===== config.mk =====
export PLATFORM = asap7
export DESIGN_NAME = decoder_3x8
export DESIGN_NICKNAME = d
export VERILOG_FILES = /design/src/rtl/decoder_pkg.sv /design/src/rtl/decoder_3x8_core.sv /design/src/rtl/decoder_3x8.sv
export SDC_FILE = /design/constraint.sdc
export NUM_CORES = 1
export LEC_CHECK = 0
export BUFFER_PORTS_ARGS = -buffer_cell BUFx3_ASAP7_75t_R
export CORE_AREA = 0.5 0.5 4.6 4.8
export CORNER = WC
export CTS_BUF_LIST = BUFx8_ASAP7_75t_R
export CTS_CLUSTER_DIAMETER = 10
export DETAILED_ROUTE_END_ITERATION = 8
export DIE_AREA = 0 0 5.1 5.3
export PLACE_DENSITY_LB_ADDON = 0.25
export SLEW_MARGIN = 20
export SYNTH_ARGS = -nofsm -noshare
export SYNTH_HDL_FRONTEND = slang
export SYNTH_SLANG_ARGS = --single-unit

===== constraint.sdc =====
# times in ps, capacitances in fF
create_clock -name clk -period 274 [get_ports clk]
set_clock_uncertainty 20 [all_clocks]
set_input_delay 54.8 -clock clk [delete_from_list [all_inputs] [get_ports clk]]
set_output_delay 54.8 -clock clk [all_outputs]
set_load 1 [all_outputs]

===== src/rtl/decoder_pkg.sv =====
// Shared widths and the one-hot decode function for the 3-to-8 decoder.
package decoder_pkg;

  localparam int SEL_W = 3;
  localparam int OUT_W = 8;

  // Active-high one-hot decode. A select with unknown bits falls through to
  // the default arm in simulation and yields no active line.
  function automatic logic [OUT_W-1:0] onehot_dec(input logic [SEL_W-1:0] sel);
    logic [OUT_W-1:0] oh;
    case (sel)
      3'd0:    oh = 8'b0000_0001;
      3'd1:    oh = 8'b0000_0010;
      3'd2:    oh = 8'b0000_0100;
      3'd3:    oh = 8'b0000_1000;
      3'd4:    oh = 8'b0001_0000;
      3'd5:    oh = 8'b0010_0000;
      3'd6:    oh = 8'b0100_0000;
      3'd7:    oh = 8'b1000_0000;
      default: oh = 8'b0000_0000;
    endcase
    return oh;
  endfunction

endpackage


===== src/rtl/decoder_3x8_core.sv =====
// Purely combinational enable-gated decode with output polarity selection.
module decoder_3x8_core
  import decoder_pkg::*;
#(
  parameter bit OUT_ACTIVE_LOW = 1'b0
) (
  input  logic             enable_i,
  input  logic [SEL_W-1:0] sel_i,
  output logic [OUT_W-1:0] line_o,
  output logic             hit_o
);

  logic [OUT_W-1:0] oh;

  // Gate the decode with enable, flag whether a line is active, then apply polarity.
  always_comb begin
    oh     = enable_i ? onehot_dec(sel_i) : '0;
    hit_o  = |oh;
    line_o = OUT_ACTIVE_LOW ? ~oh : oh;
  end

endmodule


===== src/rtl/decoder_3x8.sv =====
// 3-to-8 decoder top: optional output register with synchronous active-low
// reset and a valid flag marking a decode made while enabled.
module decoder_3x8
  import decoder_pkg::*;
#(
  parameter bit OUT_ACTIVE_LOW = 1'b0,
  parameter bit REG_OUT        = 1'b1
) (
  input  logic             clk,
  input  logic             rst_n,
  output logic [OUT_W-1:0] line,
  input  logic             enable,
  input  logic             a2,
  input  logic             a1,
  input  logic             a0,
  output logic             line_valid
);

  localparam logic [OUT_W-1:0] LINE_IDLE = OUT_ACTIVE_LOW ? 8'hFF : 8'h00;

  logic [SEL_W-1:0] sel;
  logic [OUT_W-1:0] line_d;
  logic             valid_d;

  assign sel = {a2, a1, a0};

  decoder_3x8_core #(
    .OUT_ACTIVE_LOW (OUT_ACTIVE_LOW)
  ) u_core (
    .enable_i (enable),
    .sel_i    (sel),
    .line_o   (line_d),
    .hit_o    (valid_d)
  );

  generate
    if (REG_OUT) begin : g_reg
      logic [OUT_W-1:0] line_q;
      logic             valid_q;

      // Register the decode; reset wins over enable and select.
      always_ff @(posedge clk) begin
        if (!rst_n) begin
          line_q  <= LINE_IDLE;
          valid_q <= 1'b0;
        end else begin
          line_q  <= line_d;
          valid_q <= valid_d;
        end
      end

      assign line       = line_q;
      assign line_valid = valid_q;
    end else begin : g_comb
      // Zero-latency path: clock and reset play no part here.
      assign line       = line_d;
      assign line_valid = valid_d;
    end
  endgenerate

endmodule


==> impl_metrics.json, run 1 <==
{
  "crit_slowest_cell": "DFFHQNx1",
  "critPathCaptureType": "output pin",
  "mappedNetlistNets": 38,
  "clock_sinks": 9,
  "synth_top_cell_by_area": "DFFHQNx1",
  "num_antenna_cells": 0,
  "ys_warn_count": 1,
  "fp.dieW_um": 5.10,
  "critPathBufInv": 2,
  "synthesis.area_um2": 4.32,
  "hold-path-endpoint": "line_valid$_SDFF_PN0_",
  "cts_tree": "built",
  "synth_cells": 32,
  "drv_slew": 0,
  "max_freq_ghz": 4.02,
  "finish.net_count": 57,
  "powerDensity_nw_per_um2": 11100,
  "wl_um": 53,
  "port_buffers": 14,
  "viasPerCell": 3.28,
  "drt-initial-drc-count": 2,
  "drc": 0,
  "cap_violations": 0,
  "max_stage_delay_ps": 73,
  "overflow": 0,
  "synthTopCellsByCount": "INVx1, DFFHQNx1, AND3x2",
  "floorplan.initialDensity": 0.263,
  "cts_setup_buffers": 0,
  "synth-main-ff-cell": "DFFHQNx1",
  "ir_drop_v": 0.00232,
  "cp-start-kind": "register",
  "cts_root_buf": "BUFx8",
  "hold_depth": 2,
  "cts_buffers": 3,
  "synth-async-reset-ratio": 0,
  "pre_cts_slack_ps": 57.9,
  "arrival_ps": 174,
  "hold_path_class": "in2reg",
  "ys_seq_area_frac": 0.608,
  "crit_family": "flip-flops",
  "postRouteAntennaNets": 0,
  "io_pins": 15,
  "p_leak_uw": 0.0973,
  "setup_viol_count_final": 0,
  "avgSynthCellArea_um2": 0.135,
  "dpl.cell_count": 76,
  "fin_crit_ps": 249,
  "tns_ps": 0,
  "fillers": 82,
  "post-route-util": 0.426,
  "core-area_um2": 16.4,
  "grt_max_degree": 7,
  "rsz0062_at_grt": "false",
  "post_drt_wl_per_cell_um": 0.663,
  "hold-worst-slack_ps": 8.74,
  "synth.most_common_cell": "INVx1",
  "hold_buffers": 0,
  "grt_pass1_wl_um": 92,
  "dieArea_um2": 27.0,
  "first_pass_iters": 3,
  "required_ps": 199,
  "cp_max_fo": 1,
  "clockBufferDepth": 2,
  "finalHoldViolCount": 0,
  "dpl.hpwl_um": 46.8,
  "yosys_register_bits": 9,
  "criticalPathCategory": "reg2out",
  "num_rows": 15,
  "clk_pin_slew_ps": 16,
  "crit_chain": "INVx1, BUFx3",
  "synth.distinct_cells": 8,
  "yosys-top-cells-area": "DFFHQNx1, INVx1, AND3x2",
  "drive_above_1_share": 0.520,
  "track_usage": 0.0337,
  "cts_resized": 0,
  "synth_top_area_share": 0.608,
  "fin_cells": 80,
  "grt_pass1_vias": 251,
  "period_share": 0.908,
  "status": "complete, no violations",
  "vias": 262,
  "worst_slew_pin_slew_ps": 39.5,
  "min-delay-start": "rst_n",
  "cts_max_level": 1,
  "maxSlewHeadroom": 0.877,
  "syn2layout_area_growth_pct": 61.8,
  "gp_congestion": 0.472,
  "fin_ws_ps": 25.2,
  "die_y_um": 5.30
}
==> cells by family (layout without fill, tap and decap cells) <==
logic type             count (synthesis)  in the layout  share of synthesized area
buffers and inverters                 12             30                      0.122
AND/OR/NAND/NOR                       11             11                      0.270
flip-flops                             9              9                      0.608
==> sequential cells by signal, indices dropped and copies added, names as in the netlist <==
register and cells:
line 8, line_valid 1
==> placed cells by master (no fill, tap or decap), drive strengths merged <==
cell	count
BUF	17
INV	13
DFFHQN	9
AND3	5
AND4	3
AND2	2
NOR2	1
==> metrics by stage <==
step,area (um^2),power (uW)
6_report,6.98,77.3
5_1_grt,6.98,79.3
4_1_cts,6.98,77.8
3_5_place_dp,6.42,37.8
3_3_place_gp,6.42,37.8
2_1_floorplan,4.32,34.7
==> per-layer routing <==
metal / track usage / share of wire / wire [um]
M5: 0.0516 / 0.13 / 7
M6: 0 / 0 / 0
M3: 0.0428 / 0.36 / 19
M4: 0.0212 / 0.11 / 6
M2: 0.0584 / 0.36 / 19
M7: 0 / 0 / 0
==> area by class of cell <==
cell class	instances	area (um^2)	share of cell area
tap	30	0.875	0.125
inverter	12	0.525	0.0752
sequential	9	2.62	0.376
multi-input combinational	11	1.17	0.167
clock inverter	1	0.0437	0.00626
clock buffer	3	0.525	0.0752
timing repair buffer	14	1.22	0.175
==> power breakdown <==
group | internal (uW) | switching (uW) | total, uW
clock network | 29.5 | 10.9 | 40.4
logic | 2.87 | 2.23 | 5.16
registers | 31.6 | 0.160 | 31.8
total | 63.9 | 13.3 | 77.3
==> worst max path at each step <==
stage                     cells after the start                  to  slack, ps          startpoint
final                                         2             line[1]         25  line[1]$_SDFF_PN0_
after global routing                          2             line[1]         18  line[1]$_SDFF_PN0_
after CTS                                     2             line[5]         24  line[5]$_SDFF_PN0_
after detailed placement                      3  line[7]$_SDFF_PN0_         58               rst_n
after global placement                        3  line[7]$_SDFF_PN0_         58               rst_n
after floorplan                               2  line[6]$_SDFF_PN0_         85               rst_n
Note: power is estimated with default switching activity, not from simulation.
==> run 2: changes to the inputs <==
--- a/config.mk
+++ b/config.mk
@@ -16,4 +16,7 @@
 export SLEW_MARGIN = 20
 export SYNTH_ARGS = -nofsm -noshare
 export SYNTH_HDL_FRONTEND = slang
+export SYNTH_HIERARCHICAL = 1
+export SYNTH_MINIMUM_KEEP_SIZE = 0
 export SYNTH_SLANG_ARGS = --single-unit
+export TNS_END_PERCENT = 30
==> run 2 against run 1 <==
Compared with the run above: count of clock-buffer cells in the layout did not move; worst setup slack improved by 1.6 ps; highest routed layer unchanged; maximum frequency rose by 0.64%; via count rose by 15%; cell area rose by 9.6%; combinational power rose by 22%; wire length rose by 11%; sequential share of layout area fell by 3.3 points; flip-flop and latch count did not move; clock power fell by 1%; total power rose by 0.80%.
==> impl_metrics.json, run 2 <==
{
  "status": "complete, no violations",
  "required_ps": 199,
  "finalHoldViolCount": 0,
  "largest_reg_flops": 8,
  "multi_input_area_um2": 1.78,
  "wl_um": 59,
  "track_usage": 0.0341,
  "cp_max_fo": 1,
  "cts_setup_buffers": 0,
  "synth-main-ff-cell": "DFFHQNx1",
  "ys_warn_count": 33,
  "fin_crit_ps": 247,
  "floorplan.initialDensity": 0.308,
  "wl_m2_um": 23,
  "wl_m3_um": 25,
  "cts_resized": 0,
  "critPathCaptureType": "output pin",
  "fin_cells": 87,
  "setup_viol_count_final": 0,
  "gp_congestion": 0.474,
  "core-area_um2": 16.4,
  "fp.dieW_um": 5.10,
  "post_drt_wl_per_cell_um": 0.678,
  "crit_start": "line[2]$_SDFF_PN0_",
  "min-delay-start": "rst_n",
  "synthesis.area_um2": 5.06,
  "seq_power_share": 0.408,
  "overflow": 0,
  "hold_path_class": "in2reg",
  "final_cell_mix": "BUFx3, INVx1, AND2x2, DFFHQNx1, AND4x2",
  "power_switching_uw": 13.4,
  "dpl.hpwl_um": 50.4,
  "grt_pass1_vias": 304,
  "power_frac_clock": 0.511,
  "vias": 300,
  "cts_tree": "built",
  "num_antenna_cells": 0,
  "cap_violations": 0,
  "p_leak_uw": 0.112,
  "drc": 0,
  "period_share": 0.902,
  "ys_seq_area_frac": 0.519,
  "rsz0062_at_grt": "false",
  "power_uw": 77.9,
  "synthTopCellsByCount": "AND2x2, DFFHQNx1, INVx1",
  "stdcell_area_um2": 7.65,
  "arrival_ps": 172,
  "top_layer": "M5",
  "fillers": 82,
  "dpl_cell_area_um2": 7.09,
  "postRouteAntennaNets": 0,
  "port_buffers": 14,
  "tns_ps": 0,
  "ir_drop_v": 0.00244,
  "max_freq_ghz": 4.05,
  "wl_m4_um": 7,
  "first_pass_iters": 3,
  "drive_above_1_share": 0.649,
  "dpl.cell_count": 83,
  "grt_max_degree": 10,
  "syn2layout_area_growth_pct": 51.3,
  "p_int_uw": 64.4,
  "maxSlewHeadroom": 0.900,
  "yosys_register_bits": 9,
  "worst_slew_pin_slew_ps": 31.9,
  "synth_cells": 40,
  "synth.distinct_cells": 9,
  "pre_cts_slack_ps": 45.2,
  "drv_slew": 0,
  "cp-start-kind": "register",
  "crit_path_end": "line[2]",
  "avgSynthCellArea_um2": 0.126,
  "io_pins": 15,
  "powerDensity_nw_per_um2": 10200,
  "clockBufferDepth": 2,
  "drt-initial-drc-count": 7,
  "regArea_um2": 2.62,
  "clk_pin_slew_ps": 16,
  "combPwrFrac": 0.081,
  "mappedNetlistNets": 46,
  "dieArea_um2": 27.0,
  "grt_pass1_wl_um": 106,
  "synth-async-reset-ratio": 0,
  "synth_top_cell_by_area": "DFFHQNx1",
  "num_rows": 15,
  "fin_ws_ps": 26.8,
  "cts_root_buf": "BUFx8",
  "die_y_um": 5.30,
  "hold_depth": 2,
  "swShare": 0.172,
  "criticalPathCategory": "reg2out",
  "cts_buffers": 3,
  "finish.net_count": 64,
  "viasPerCell": 3.45,
  "cts_max_level": 1,
  "final_common_cell": "BUFx3",
  "yosys-top-cells-area": "DFFHQNx1, AND2x2, AND4x2",
  "hold_buffers": 0,
  "clock_sinks": 9,
  "synth_top_area_share": 0.519
}
-- run 2: cell type report --
| cell class | instances | share of cell area |
|---|---|---|
| clock inverters | 1 | 0.00571 |
| inverters | 12 | 0.0762 |
| well taps | 30 | 0.114 |
| multi-input cells | 18 | 0.232 |
| clock buffers | 3 | 0.0686 |
| flip-flops and latches | 9 | 0.343 |
| repair buffers | 14 | 0.160 |
-- run 2: worst min-delay path by stage --
stage	to	slack, ps
after CTS	line[6]$_SDFF_PN0_	17
after detailed placement	line[6]$_SDFF_PN0_	80
after global routing	line_valid$_SDFF_PN0_	17
after floorplan	line[6]$_SDFF_PN0_	44
after global placement	line[6]$_SDFF_PN0_	81
final	line[6]$_SDFF_PN0_	16
-- run 2: critical path: stages, from the launching register on --
cell and delay, ps:
DFFHQNx1 72, INVx1 17, BUFx3 25
-- run 2: power groups by stage --
stage	Combinational (uW)	Sequential, uW	Clock, uW
final	6.31	31.8	39.8
after global routing	6.65	31.7	42.1
after CTS	6.37	31.8	40.2
after detailed placement	6.37	32.6	0
after global placement	6.41	32.6	0
after floorplan	2.73	32.6	0
-- run 2: stage by stage --
stage / hold slack, ps / util
floorplan: 44.4 / -
global placement: 80.5 / 0.432
detailed placement: 80.2 / 0.432
CTS: 16.7 / 0.467
global route: 17.3 / 0.467
finish: 16.4 / 0.467
-- run 2: cell families (layout without fill, tap and decap cells) --
group	Yosys count	count (layout)	synth area share
simple gates	18	18	0.352
flops	9	9	0.519
buf+inv	13	30	0.130
-- run 2: routing by layer --
layer / up-vias / GRT usage
M6: 0 / 0
M2: 128 / 0.0720
M1: 154 / -
M7: - / 0
M3: 15 / 0.0539
M4: 3 / 0.00354
M5: 0 / 0.0416
==> run 3: changes to the inputs <==
--- a/config.mk
+++ b/config.mk
@@ -5,6 +5,7 @@
 export SDC_FILE = /design/constraint.sdc
 export NUM_CORES = 1
 export LEC_CHECK = 0
+export ABC_AREA = 1
 export BUFFER_PORTS_ARGS = -buffer_cell BUFx3_ASAP7_75t_R
 export CORE_AREA = 0.5 0.5 4.6 4.8
 export CORNER = WC
==> run 3 against run 2 <==
Compared with the run above: non-clock buffer count did not move; cell area rose by 6.3%; global-route usage fell by 0.30 points; clock power barely moved; combinational power rose by 19%; wire length fell by 14%.
==> impl_metrics.json, run 3 <==
{
  "grt_pass1_vias": 291,
  "seq_power_share": 0.402,
  "cp_max_fo": 1,
  "hold_depth": 2,
  "post_drt_wl_per_cell_um": 0.554,
  "synth-main-ff-cell": "DFFHQNx1",
  "mappedNetlistNets": 51,
  "critPathCaptureType": "output pin",
  "cap_violations": 0,
  "synth_compound_area_frac": 0,
  "overflow": 0,
  "power_switching_uw": 14.5,
  "ys_warn_count": 33,
  "cts_setup_buffers": 0,
  "viasPerCell": 3.22,
  "fin_ws_ps": 26.5,
  "fillers": 95,
  "synthTopCellsByCount": "AND2x2, DFFHQNx1, INVx1",
  "hold-worst-slack_ps": 14.5,
  "yosys_register_bits": 9,
  "floorplan.initialDensity": 0.338,
  "hold_path_class": "in2reg",
  "synth-xor-area-share": 0,
  "period_share": 0.903,
  "power_frac_clock": 0.503,
  "drc": 0,
  "p_int_uw": 64.5,
  "avgSynthCellArea_um2": 0.123,
  "final_cell_mix": "BUFx3, INVx1, AND2x2, DFFHQNx1, NOR2x1",
  "fp.dieW_um": 5.10,
  "swShare": 0.183,
  "setup_viol_count_final": 0,
  "clockBufferDepth": 2,
  "maxSlewHeadroom": 0.856,
  "finish.net_count": 69,
  "cts_root_buf": "BUFx8",
  "critPathBufInv": 2,
  "worst_slew_pin_slew_ps": 46.0,
  "multi_input_area_um2": 2.25,
  "synthesis.area_um2": 5.54,
  "io_pins": 15,
  "crit_slowest_cell": "DFFHQNx1",
  "cts_max_level": 1,
  "finalHoldViolCount": 0,
  "grt_pass1_wl_um": 94,
  "regArea_um2": 2.62,
  "largest_reg_flops": 8,
  "cts_resized": 0,
  "final_common_cell": "BUFx3",
  "pre_cts_slack_ps": 55.6,
  "clock_sinks": 9,
  "wl_um": 51,
  "cp-start-kind": "register",
  "rsz0062_at_grt": "false",
  "synth-simple-area-share": 0.405,
  "drive_above_1_share": 0.532,
  "synth_cells": 45,
  "grt_max_degree": 10,
  "cts_tree": "built",
  "hold-path-endpoint": "line_valid$_SDFF_PN0_",
  "dpl.hpwl_um": 48.9,
  "max_stage_delay_ps": 72,
  "syn2layout_area_growth_pct": 46.9,
  "synth-async-reset-ratio": 0,
  "synth_top_cell_by_area": "DFFHQNx1",
  "drt-initial-drc-count": 2,
  "tns_ps": 0,
  "first_pass_iters": 2,
  "track_usage": 0.0311,
  "vias": 296,
  "criticalPathCategory": "reg2out",
  "fin_cells": 92,
  "ir_drop_v": 0.00256,
  "num_rows": 15,
  "arrival_ps": 173,
  "p_leak_uw": 0.111,
  "yosys-top-cells-area": "DFFHQNx1, AND2x2, NOR2x1",
  "synth_fa_ha_area_frac": 0,
  "powerDensity_nw_per_um2": 9720,
  "ys_seq_area_frac": 0.474,
  "core-area_um2": 16.4,
  "status": "complete, no violations",
  "hold_buffers": 0,
  "max_freq_ghz": 4.04,
  "dpl.cell_count": 88,
  "port_buffers": 14,
  "die_y_um": 5.30,
  "gp_congestion": 0.472,
  "drv_slew": 0,
  "required_ps": 199,
  "postRouteAntennaNets": 0,
  "crit_family": "flip-flops",
  "min-delay-start": "enable",
  "num_antenna_cells": 0,
  "synth.distinct_cells": 10,
  "combPwrFrac": 0.095,
  "clk_pin_slew_ps": 15,
  "dieArea_um2": 27.0,
  "cts_buffers": 3,
  "synth_top_area_share": 0.474,
  "crit_chain": "INVx1, BUFx3",
  "fin_crit_ps": 248,
  "synth_comb_area_leader": "simple AND/OR/NAND/NOR gates"
}
==> run 3: cell type report <==
type                            count  area share
Clock buffer                        3      0.0645
Clock inverter                      1     0.00538
Inverter                           12      0.0735
Multi-Input combinational cell     23       0.276
Sequential cell                     9       0.323
Tap cell                           30       0.108
Timing Repair Buffer               14       0.151
==> run 3: worst max path at each step <==
stage,depth (start not counted),slack [ps],to,start
CTS,2,25,line[0],line[0]$_SDFF_PN0_
global route,2,20,line[0],line[0]$_SDFF_PN0_
detailed placement,5,56,line[1]$_SDFF_PN0_,a1
finish,2,26,line[0],line[0]$_SDFF_PN0_
floorplan,4,93,line[1]$_SDFF_PN0_,a1
global placement,5,58,line[1]$_SDFF_PN0_,a1
==> run 3: power groups by stage <==
stage	registers (uW)	clock network, uW	logic [uW]
floorplan	32.6	0	4.24
global placement	32.6	0	7.58
detailed placement	32.6	0	7.64
CTS	31.8	40.2	7.64
global route	31.7	42.0	7.99
finish	31.8	39.8	7.53
==> run 3: cell families (layout without fill, tap and decap cells) <==
group	count (synthesis)	count (layout)
and+or+nand+nor	23	23
buffers and inverters	13	30
DFF	9	9
==> run 3: routing by layer <==
layer	wire, um	part of all wire	track usage
M4	4	0.078	0.00354
M2	16	0.31	0.0573
M7	0	0	0
M5	5	0.098	0.0466
M6	0	0	0
M3	24	0.47	0.0490
==> run 3: stage by stage <==
stage	utilization	total power (uW)	cell area, um^2
finish	0.496	79.0	8.14
global route	0.496	81.7	8.14
CTS	0.496	79.6	8.14
detailed placement	0.461	40.2	7.57
global placement	0.461	40.1	7.57
floorplan	-	36.8	5.54
